File: src/rtl/power_pkg.sv
// Shared types and helpers for the power-function blocks (cube / cube root).
package power_pkg;

  typedef enum logic [1:0] {
    IDLE = 2'd0,
    CALC = 2'd1,
    DONE = 2'd2
  } state_e;

  localparam int CBRT_MAX_32 = 1625;

  function automatic int root_width(input int width);
    return (width + 2) / 3;
  endfunction

endpackage

File: src/rtl/cube_root_step.sv
// One shift/subtract cube-root iteration: tries to append a 1 bit to the partial root.
module cube_root_step #(
  parameter int WIDTH = 32,
  parameter int RW    = 11,
  parameter int SW    = 5
) (
  input  logic [WIDTH-1:0] rem_i,
  input  logic [RW-1:0]    y_i,
  input  logic [SW-1:0]    s_i,
  output logic [WIDTH-1:0] rem_o,
  output logic [RW-1:0]    y_o
);
  localparam int TW = 2 * RW + 2;
  localparam int CW = (TW > WIDTH) ? TW : WIDTH;

  logic [RW-1:0] y2;
  logic [CW-1:0] t;
  logic [CW-1:0] top;
  logic          ge;

  assign y2  = y_i << 1;
  // (y2+1)^3 - y2^3 = 3*y2*(y2+1) + 1; compared against the remainder's top bits only
  assign t   = CW'(3) * CW'(y2) * (CW'(y2) + CW'(1)) + CW'(1);
  assign top = CW'(rem_i >> s_i);
  assign ge  = top >= t;

  // t<<s only matters when ge, and then it is bounded by rem_i, so truncation is safe
  assign rem_o = ge ? rem_i - WIDTH'(t << s_i) : rem_i;
  assign y_o   = ge ? (y2 | RW'(1)) : y2;

endmodule

File: src/rtl/cube_root.sv
// Multi-cycle integer cube root, floor(cbrt(i_x)), 3 radicand bits per enabled cycle.
module cube_root
  import power_pkg::*;
#(
  parameter int WIDTH = 32
) (
  input  logic             i_clk,
  input  logic             i_srst,
  input  logic             i_clkEn,
  input  logic             i_start,
  input  logic [WIDTH-1:0] i_x,
  output logic             o_busy,
  output logic             o_done,
  output logic [WIDTH-1:0] o_root
);
  localparam int RW   = root_width(WIDTH);
  localparam int ITER = RW;
  localparam int SMAX = 3 * (ITER - 1);
  localparam int SW   = $clog2(SMAX + 1);

  state_e           state_q, state_d;
  logic [WIDTH-1:0] rem_q, rem_d, rem_n;
  logic [RW-1:0]    y_q, y_d, y_n;
  logic [SW-1:0]    s_q, s_d;
  logic [RW-1:0]    root_q, root_d;

  cube_root_step #(.WIDTH(WIDTH), .RW(RW), .SW(SW)) u_step (
    .rem_i (rem_q),
    .y_i   (y_q),
    .s_i   (s_q),
    .rem_o (rem_n),
    .y_o   (y_n)
  );

  always_ff @(posedge i_clk) begin
    if (i_srst) begin
      state_q <= IDLE;
      rem_q   <= '0;
      y_q     <= '0;
      s_q     <= '0;
      root_q  <= '0;
    end else if (i_clkEn) begin
      state_q <= state_d;
      rem_q   <= rem_d;
      y_q     <= y_d;
      s_q     <= s_d;
      root_q  <= root_d;
    end
  end

  always_comb begin
    state_d = state_q;
    rem_d   = rem_q;
    y_d     = y_q;
    s_d     = s_q;
    root_d  = root_q;
    case (state_q)
      CALC: begin
        rem_d = rem_n;
        y_d   = y_n;
        if (s_q == '0) begin
          state_d = DONE;
          root_d  = y_n;
        end else begin
          s_d = s_q - SW'(3);
        end
      end
      IDLE, DONE: begin
        // DONE returns to IDLE unless a back-to-back start is accepted
        state_d = IDLE;
        if (i_start) begin
          state_d = CALC;
          rem_d   = i_x;
          y_d     = '0;
          s_d     = SW'(SMAX);
        end
      end
      default: state_d = IDLE;
    endcase
  end

  always_comb begin
    o_busy = (state_q == CALC);
    o_done = (state_q == DONE);
    o_root = WIDTH'(root_q);
  end

endmodule
File: config.mk
export PLATFORM = asap7
export DESIGN_NAME = cube_root
export DESIGN_NICKNAME = d
export VERILOG_FILES = /design/src/rtl/power_pkg.sv /design/src/rtl/cube_root_step.sv /design/src/rtl/cube_root.sv
export SDC_FILE = /design/constraint.sdc
export NUM_CORES = 1
export LEC_CHECK = 0
export BUFFER_PORTS_ARGS = -buffer_cell BUFx2_ASAP7_75t_R
export CORE_UTILIZATION = 69
export CORNER = TC
export CTS_BUF_LIST = BUFx4_ASAP7_75t_R
export DETAILED_ROUTE_END_ITERATION = 8
export PLACE_DENSITY_LB_ADDON = 0.2
export RECOVER_POWER = 25
export SYNTH_ARGS = -nofsm -noshare
export SYNTH_HDL_FRONTEND = slang
export SYNTH_SLANG_ARGS = --single-unit
File: constraint.sdc
# times in ps, capacitances in fF
create_clock -name i_clk -period 2560 [get_ports i_clk]
set_input_delay 512 -clock i_clk [delete_from_list [all_inputs] [get_ports i_clk]]
set_output_delay 512 -clock i_clk [all_outputs]
set_load 10 [all_outputs]
File: asap7_excerpts/config.mk
# From asap7/config.mk (excerpt)
# A value set with ?= is a default, which the design's own settings replace.
export DONT_USE_CELLS          = *x1p*_ASAP7* *xp*_ASAP7*
export DONT_USE_CELLS          += SDF* ICG*
export IO_PLACER_H             ?= M4
export IO_PLACER_V             ?= M5
export MIN_ROUTING_LAYER       ?= M2
export MIN_CLK_ROUTING_LAYER   ?= M4
export MAX_ROUTING_LAYER       ?= M7
File: asap7_excerpts/tech.lef
# From asap7/lef/asap7_tech_1x_201209.lef (excerpt)
LAYER M2
  TYPE ROUTING ;
  DIRECTION HORIZONTAL ;
  WIDTH 0.018 ;
  PITCH 0.045 0.036 ;
END M2
LAYER M3
  TYPE ROUTING ;
  DIRECTION VERTICAL ;
  PITCH 0.036 ;
  WIDTH 0.018 ;
END M3
LAYER M4
  TYPE ROUTING ;
  DIRECTION HORIZONTAL ;
  PITCH 0.048 ;
  WIDTH 0.024 ;
END M4
LAYER M5
  TYPE ROUTING ;
  DIRECTION VERTICAL ;
  PITCH 0.048 ;
  WIDTH 0.024 ;
END M5
LAYER M6
  TYPE ROUTING ;
  DIRECTION HORIZONTAL ;
  PITCH 0.064 ;
  WIDTH 0.032 ;
END M6
LAYER M7
  TYPE ROUTING ;
  DIRECTION VERTICAL ;
  PITCH 0.064 ;
  WIDTH 0.032 ;
  TYPE ROUTING ;
  DIRECTION VERTICAL ;
END M7
# From asap7/lef/asap7sc7p5t_28_R_1x_220121a.lef (excerpt)
SITE asap7sc7p5t
  CLASS CORE ;
  SIZE 0.054 BY 0.270 ;
END asap7sc7p5t
File: asap7_excerpts/setRC.tcl
# From asap7/setRC.tcl (excerpt)
# Resistance in kohm and capacitance in fF, per um of wire. Final timing uses extracted values instead.
set_layer_rc -layer M2 -resistance 4.62311E-02 -capacitance 1.84542E-01
set_layer_rc -layer M3 -resistance 3.63251E-02 -capacitance 1.53955E-01
set_layer_rc -layer M4 -resistance 2.03083E-02 -capacitance 1.89434E-01
set_layer_rc -layer M5 -resistance 1.93005E-02 -capacitance 1.71593E-01
set_layer_rc -layer M6 -resistance 1.18619E-02 -capacitance 1.76146E-01
set_layer_rc -layer M7 -resistance 1.25311E-02 -capacitance 1.47030E-01
set_wire_rc -signal -resistance 3.23151E-02 -capacitance 1.73323E-01
set_wire_rc -clock -resistance 5.13971E-02 -capacitance 1.44549E-01
File: asap7_excerpts/cells.lib
/* An excerpt, not the whole library; the values are those that the flow read. It holds, for a
   selection of cell families, the type with the most total area after synthesis. Some cells of the
   worst setup path after synthesis are included. Delay tables are given for some arcs of that path.
   Of an arc's conditions, only those that set its delay on the path are kept. All files have the
   units and conditions of the first. Other cells, attributes and tables are omitted. */
/* asap7/lib/NLDM/asap7sc7p5t_AO_RVT_TT_nldm_211120.lib.gz */
library (asap7sc7p5t_AO_RVT_TT_nldm_211120) {
  delay_model : table_lookup;
  capacitive_load_unit (1,ff);
  leakage_power_unit : "1pW";
  time_unit : "1ps";
  voltage_unit : "1V";
  nom_temperature : 25;
  nom_voltage : 0.7;
  operating_conditions (PVT_0P7V_25C) {
    process : 1;
    temperature : 25;
    voltage : 0.7;
  }
  lu_table_template (delay_template_7x7_x1) {
    variable_1 : input_net_transition;
    variable_2 : total_output_net_capacitance;
  }
  cell (AO32x1_ASAP7_75t_R) {
    area : 0.11664;
    pin (Y) {
      direction : output;
      function : "(A1 * A2 * A3) + (B1 * B2)";
      timing () {
        related_pin : "B2";
        timing_sense : positive_unate;
        timing_type : combinational;
        when : "(A1 * A2 * !A3 * B1)";
        cell_fall (delay_template_7x7_x1) {
          index_1 ("5, 10, 20, 40, 80, 160, 320");
          index_2 ("0.72, 1.44, 2.88, 5.76, 11.52, 23.04, 46.08");
          values ( \
            "28.6414, 32.1138, 37.8189, 47.9293, 66.9643, 104.47, 179.219", \
            "30.1156, 33.5554, 39.3002, 49.4119, 68.4607, 105.965, 180.709", \
            "33.2229, 36.674, 42.4203, 52.5362, 71.5916, 109.096, 183.842", \
            "39.9461, 43.3726, 49.0534, 59.1734, 78.2181, 115.872, 190.66", \
            "50.4957, 54.0789, 59.9795, 70.2046, 89.2838, 126.811, 201.546", \
            "65.193, 69.0687, 75.1756, 85.5626, 104.737, 142.461, 217.266", \
            "85.2329, 89.6443, 96.2307, 106.996, 126.301, 163.885, 239.143" \
          );
        }
      }
    }
    pin (A1) {
      direction : input;
      capacitance : 0.502399;
      rise_capacitance : 0.498511;
      fall_capacitance : 0.502399;
    }
    pin (A2) {
      direction : input;
      capacitance : 0.416872;
      rise_capacitance : 0.416872;
      fall_capacitance : 0.413182;
    }
    pin (A3) {
      direction : input;
      capacitance : 0.465327;
      rise_capacitance : 0.465327;
      fall_capacitance : 0.461051;
    }
    pin (B1) {
      direction : input;
      capacitance : 0.443051;
      rise_capacitance : 0.443051;
      fall_capacitance : 0.443037;
    }
    pin (B2) {
      direction : input;
      capacitance : 0.401133;
      rise_capacitance : 0.401133;
      fall_capacitance : 0.395474;
    }
  }
}
/* asap7/lib/NLDM/asap7sc7p5t_OA_RVT_TT_nldm_211120.lib.gz */
library (asap7sc7p5t_OA_RVT_TT_nldm_211120) {
  cell (OA211x2_ASAP7_75t_R) {
    area : 0.11664;
    leakage_power () {
      value : 158.446;
    }
    pin (Y) {
      direction : output;
      function : "(A1 * B * C) + (A2 * B * C)";
    }
    pin (A1) {
      direction : input;
      capacitance : 0.488092;
      rise_capacitance : 0.483123;
      fall_capacitance : 0.488092;
    }
    pin (A2) {
      direction : input;
      capacitance : 0.516908;
      rise_capacitance : 0.516651;
      fall_capacitance : 0.516908;
    }
    pin (B) {
      direction : input;
      capacitance : 0.393812;
      rise_capacitance : 0.393812;
      fall_capacitance : 0.387549;
    }
    pin (C) {
      direction : input;
      capacitance : 0.404454;
      rise_capacitance : 0.404454;
      fall_capacitance : 0.395856;
    }
  }
}
/* asap7/lib/NLDM/asap7sc7p5t_SEQ_RVT_TT_nldm_220123.lib */
library (asap7sc7p5t_SEQ_RVT_TT_nldm_220123) {
  cell (DFFHQNx1_ASAP7_75t_R) {
    area : 0.2916;
    leakage_power () {
      value : 229.737;
    }
    pin (QN) {
      direction : output;
      function : "IQN";
    }
    pin (CLK) {
      direction : input;
      capacitance : 0.474736;
      rise_capacitance : 0.474467;
      fall_capacitance : 0.474736;
    }
    pin (D) {
      direction : input;
      capacitance : 0.558822;
      rise_capacitance : 0.558822;
      fall_capacitance : 0.555706;
    }
    ff (IQN,IQNN) {
      clocked_on : "CLK";
      next_state : "!D";
    }
  }
}
/* asap7/lib/NLDM/asap7sc7p5t_SIMPLE_RVT_TT_nldm_211120.lib.gz */
library (asap7sc7p5t_SIMPLE_RVT_TT_nldm_211120) {
  lu_table_template (delay_template_7x7_x1) {
    variable_1 : input_net_transition;
    variable_2 : total_output_net_capacitance;
  }
  cell (FAx1_ASAP7_75t_R) {
    area : 0.20412;
    leakage_power () {
      value : 212.189;
    }
    pin (CON) {
      direction : output;
      function : "(!A * !B) + (!A * !CI) + (!B * !CI)";
    }
    pin (SN) {
      direction : output;
      function : "(A * B * !CI) + (A * !B * CI) + (!A * B * CI) + (!A * !B * !CI)";
      timing () {
        related_pin : "CON";
        timing_sense : negative_unate;
        timing_type : combinational_rise;
        when : "(!A * !B * CI)";
        cell_rise (delay_template_7x7_x1) {
          index_1 ("5, 10, 20, 40, 80, 160, 320");
          index_2 ("0.72, 1.44, 2.88, 5.76, 11.52, 23.04, 46.08");
          values ( \
            "11.3629, 15.6546, 24.1002, 40.8407, 74.2294, 140.948, 274.355", \
            "13.0573, 17.3881, 25.8742, 42.6323, 76.0433, 142.76, 276.17", \
            "16.4957, 20.8847, 29.4125, 46.2346, 79.7015, 146.428, 279.796", \
            "21.7195, 27.3014, 36.4748, 53.2985, 86.8538, 153.598, 286.905", \
            "28.6751, 36.5068, 48.7636, 67.9296, 101.257, 168.126, 301.116", \
            "38.0815, 48.506, 65.2343, 91.3944, 130.421, 197.487, 330.008", \
            "50.9761, 65.1134, 87.426, 123.191, 176.527, 255.725, 386.726" \
          );
        }
      }
    }
    pin (A) {
      direction : input;
      capacitance : 1.82696;
      rise_capacitance : 1.82329;
      fall_capacitance : 1.82696;
    }
    pin (B) {
      direction : input;
      capacitance : 1.99671;
      rise_capacitance : 1.99586;
      fall_capacitance : 1.99671;
    }
    pin (CI) {
      direction : input;
      capacitance : 1.49446;
      rise_capacitance : 1.4923;
      fall_capacitance : 1.49446;
    }
  }
}
# The excerpt's cells in the synthesized netlist
# synth_cells_by_type
cell_type,count,total_area_um2
OA211x2,160,18.662
DFFHQNx1,60,17.496
FAx1,76,15.513
AO32x1,35,4.082
types not in the excerpt (48),1617,155.292
all cells,1948,211.046

# Worst setup path after synthesis, arc by arc
# No wires, ideal clock.
# synth_path_start
kind,register to register
launch_clock_arrival_ps,0.0
# synth_path_arcs
cell_type,pins,edge_in_out,input_slew_ps,fanout,load_fF,cell_delay_ps
DFFHQNx1,CLK to QN,rise to fall,0.0,3,4.37,63.6
BUFx12f,A to Y,fall to fall,44.4,10,10.06,30.3
BUFx2,A to Y,fall to fall,12.5,10,6.75,31.0
OAI22x1,B2 to Y,fall to rise,26.9,1,0.98,19.8
AOI22x1,B1 to Y,rise to fall,24.8,4,3.37,21.6
INVx1,A to Y,fall to rise,31.0,2,2.01,20.9
FAx1,CI to CON,rise to fall,25.2,3,2.02,28.3
FAx1,CON to SN,fall to rise,40.4,1,0.53,20.3
BUFx2,A to Y,rise to rise,33.4,8,6.29,36.4
INVx2,A to Y,rise to fall,31.5,7,4.99,20.0
FAx1,A to CON,fall to rise,23.1,3,2.90,42.1
FAx1,CON to SN,rise to fall,69.6,3,1.94,32.1
[20 not listed],n/a,n/a,n/a,n/a,n/a,n/a
AND2x2,B to Y,fall to fall,38.8,1,0.40,28.1
AO32x1,B2 to Y,fall to fall,7.5,2,1.09,31.2
OA222x2,B1 to Y,fall to fall,14.4,1,0.55,30.4
OR3x1,C to Y,fall to fall,10.6,2,0.94,30.3
AO221x1,A1 to Y,fall to fall,13.5,3,1.95,36.4
OA211x2,A1 to Y,fall to fall,20.3,3,2.57,38.4
OA31x2,A3 to Y,fall to fall,19.5,3,2.61,30.5
OR3x1,A to Y,fall to fall,17.4,1,0.53,27.9
AND2x2,B to Y,fall to fall,10.9,1,1.52,21.2
XNOR2x1,B to Y,fall to fall,10.3,1,0.52,18.6
OA211x2,A2 to Y,fall to fall,10.8,1,0.88,31.6
AOI211x1,B to Y,fall to rise,13.7,1,0.56,14.2
# synth_capture
arrival_ps,1315.7
t_required_ps,2539.7
slack_ps,1224.0

==> results.yml <==
cells_and_area:
  multi_input_area_um2: 172
  fillers: 1722
  stdcell_count: 2008
  design_area_um2: 210
  antennaDiodeCount: 0
  final_util: 0.697
  area_delta_synth_final_pct: -0.518
  final_nets: 1987
  regArea_um2: 17.6
  drive_above_1_share: 0.397
floorplan:
  io_pins: 70
  start_util: 0.700
  core_um2: 301
  die_w_um: 19.5
  rows: 64
  die_h_um: 19.5
  dieArea_um2: 380
grt:
  overflow: 0
  grt_max_degree: 86
  first_global_vias: 15800
  grt_pass1_wl_um: 8120
  grt_usage: 0.163
cts:
  clk_pin_slew_worst_paths_ps: 27
  cts.sinks: 60
  cts_tree: "built"
  clock_path_buffers: 2
  cts_buffers: 9
  clockRootBuffer: "BUFx4"
  clock_latency_ps: 66
  postCtsSetupRepairBufs: 0
  h-tree-depth: 3
  cts_resized: 0
  cts_hold_buf: 0
routing:
  ant_nets: 0
  wl_m2_um: 1690
  drt_pre_antenna_iters: 7
  drc: 0
  routed_wl_um: 5300
  wl_m4_um: 755
  vias: 18000
  via_per_inst: 8.95
  drtIter0Drc: 693
  wl_per_cell_um: 2.64
  wl_m3_um: 2710
placement:
  place_congestion: 0.668
  place_ws_ps: 1023
  place_hpwl_um: 4110
  placed_cells: 1992
  dpl_cell_area_um2: 208
  portBuffers: 48
sta:
  period_needed_ps: 1567
  min_period_over_period: 0.612
  whs_ps: 60.4
  layout_setup_ws_ps: 993
  rsz0062_at_grt: "false"
  clock_skew_ps: 4.92
  slew_viol_final: 0
  final-setup-viol-count: 0
  fmax_mhz: 638
  finalSetupTns_ps: 0
  worst_pin_slew_ps: 272
  max-slew-margin-rel: 0.149
  hold_viol_final: 0
yosys:
  synth_comb_area_leader: "compound AO/OA/AOI/OAI gates"
  ys_types: 52
  syn_avg_cell_area_um2: 0.108
  synth.yosys.seq_area_share: 0.0829
  synth-simple-area-share: 0.284
  synthAdderAreaFrac: 0.0915
  syn_area_um2: 211
  yosys_warnings: 1
  synth_top_cell_area_share: 0.0884
  yosys.area.top_type: "OA211x2"
  synthCells: 1948
  synth_xor_area_frac: 0.0908
  ys_ff_latch: 60
  yosysMostFrequentCell: "INVx1"
  ys_top_cells_by_count: "INVx1 (202), AO21x1 (164), BUFx2 (160), OA211x2 (160), NAND2x1 (127)"
  ys.flop_type: "DFFHQNx1"
  async_reset_ff_frac: 0
  synth-compound-area-share: 0.347
  yosys-top-cells-area: "OA211x2 (8.8%), DFFHQNx1 (8.3%), FAx1 (7.4%), AO21x1 (6.8%), XNOR2x2 (6.8%)"
power_and_ir_drop:
  leakage_nw: 206
  ir_drop_uv: 443
  power.density_mw_per_mm2: 855
  finalPower_uw: 180
worst_setup_path:
  critPathCaptureType: "flip-flop"
  cp_data_required_time_ps: 2621
  crit_fanout: 38
  worstSetupPathType: "flip-flop to flip-flop"
  cpPeakStageDelay_ps: 139
  worstPathArrival_ps: 1629
  critPathMostFrequentCell: "INVx1"
  start_kind: "flip-flop"
  cp_slowest_cell: "DFFHQNx1"
worst_hold_path:
  hold_path_class: "flip-flop to flip-flop"
outcome:
  status: "completed"
job:
  drv_cap: 0
[worst max-delay path: cells and delay by family, from the launching register on]
family                     cells  cell delay, ps
xor gates and xnor gates       1              29
AOI/OAI and AO/OA             11             383
DFF                            1             139
adders and majority gates      8             442
buffers and inverters          8             390
and+or+nand+nor                5             149
[logic make-up (layout without fill, tap and decap cells)]
family / after synthesis / in the layout
AND/OR/NAND/NOR: 666 / 666
AO/OA/AOI/OAI: 622 / 622
buffers and inverters: 375 / 287
XOR/XNOR: 119 / 119
adder cells (fa/ha/maj): 105 / 105
flip-flops: 60 / 60
other: 1 / 21
[final timing paths]
check | startpoint | endpoint | slack (ps) | depth (start not counted)
hold reg to reg | s_q[4] | s_q[4] | 60 | 1
hold / removal | s_q[4] | s_q[4] | 60 | 1
setup reg to reg | y_q[5] | rem_q[30] | 993 | 33
setup / recovery | y_q[5] | rem_q[30] | 993 | 33
[where the power goes]
| part | switching [mW] | internal, mW |
|---|---|---|
| registers | 0.00496 | 0.0309 |
| logic | 0.0614 | 0.0605 |
| clock network | 0.0135 | 0.00800 |
[area by class of cell]
type / count / area share
multi-input combinational: 1512 / 0.817
sequential: 60 / 0.0838
inverter: 207 / 0.0438
timing repair buffer: 64 / 0.0233
tap: 128 / 0.0178
clock inverter: 7 / 0.00542
clock buffer: 9 / 0.00438
tie: 21 / 0.00438
[per-layer routing]
layer,track usage,up-vias,part of all wire
M1,-,6472,-
M2,0.368,9745,0.32
M3,0.348,1598,0.51
M4,0.0404,160,0.14
M5,0.0292,4,0.027
M6,0,2,0
M7,0.00132,-,0.00075
[cell usage in the layout, fill, tap and decap left out, types with 4 or more instances in the layout]
cell	count
INVx1	200
AO21x1	164
OA211x2	160
NAND2x1	127
OR3x1	125
AND2x2	111
NOR2x1	111
OA21x2	95
XNOR2x2	89
OR2x2	86
FAx1	76
AND3x1	55
DFFHQNx1	55
BUFx2	48
AO32x1	35
MAJx2	29
AOI21x1	26
XOR2x2	25
AOI211x1	24
AO221x1	23
TIELOx1	21
OR4x1	20
OAI21x1	17
OA22x2	17
BUFx3	16
AND4x1	12
AO211x2	12
OA31x2	12
AO22x1	10
BUFx4	9
OAI22x1	8
INVx2	6
AO31x2	5
AOI22x1	4
XNOR2x1	4
AND5x1	4
NOR3x1	4
DFFHQNx2	4
[registers in the layout (all words and copies together) (netlist names)]
name / cells
y_q: 10
root_q: 11
rem_q: 32
s_q: 5
state_q: 2
Note: power is estimated with default switching activity, not from simulation.
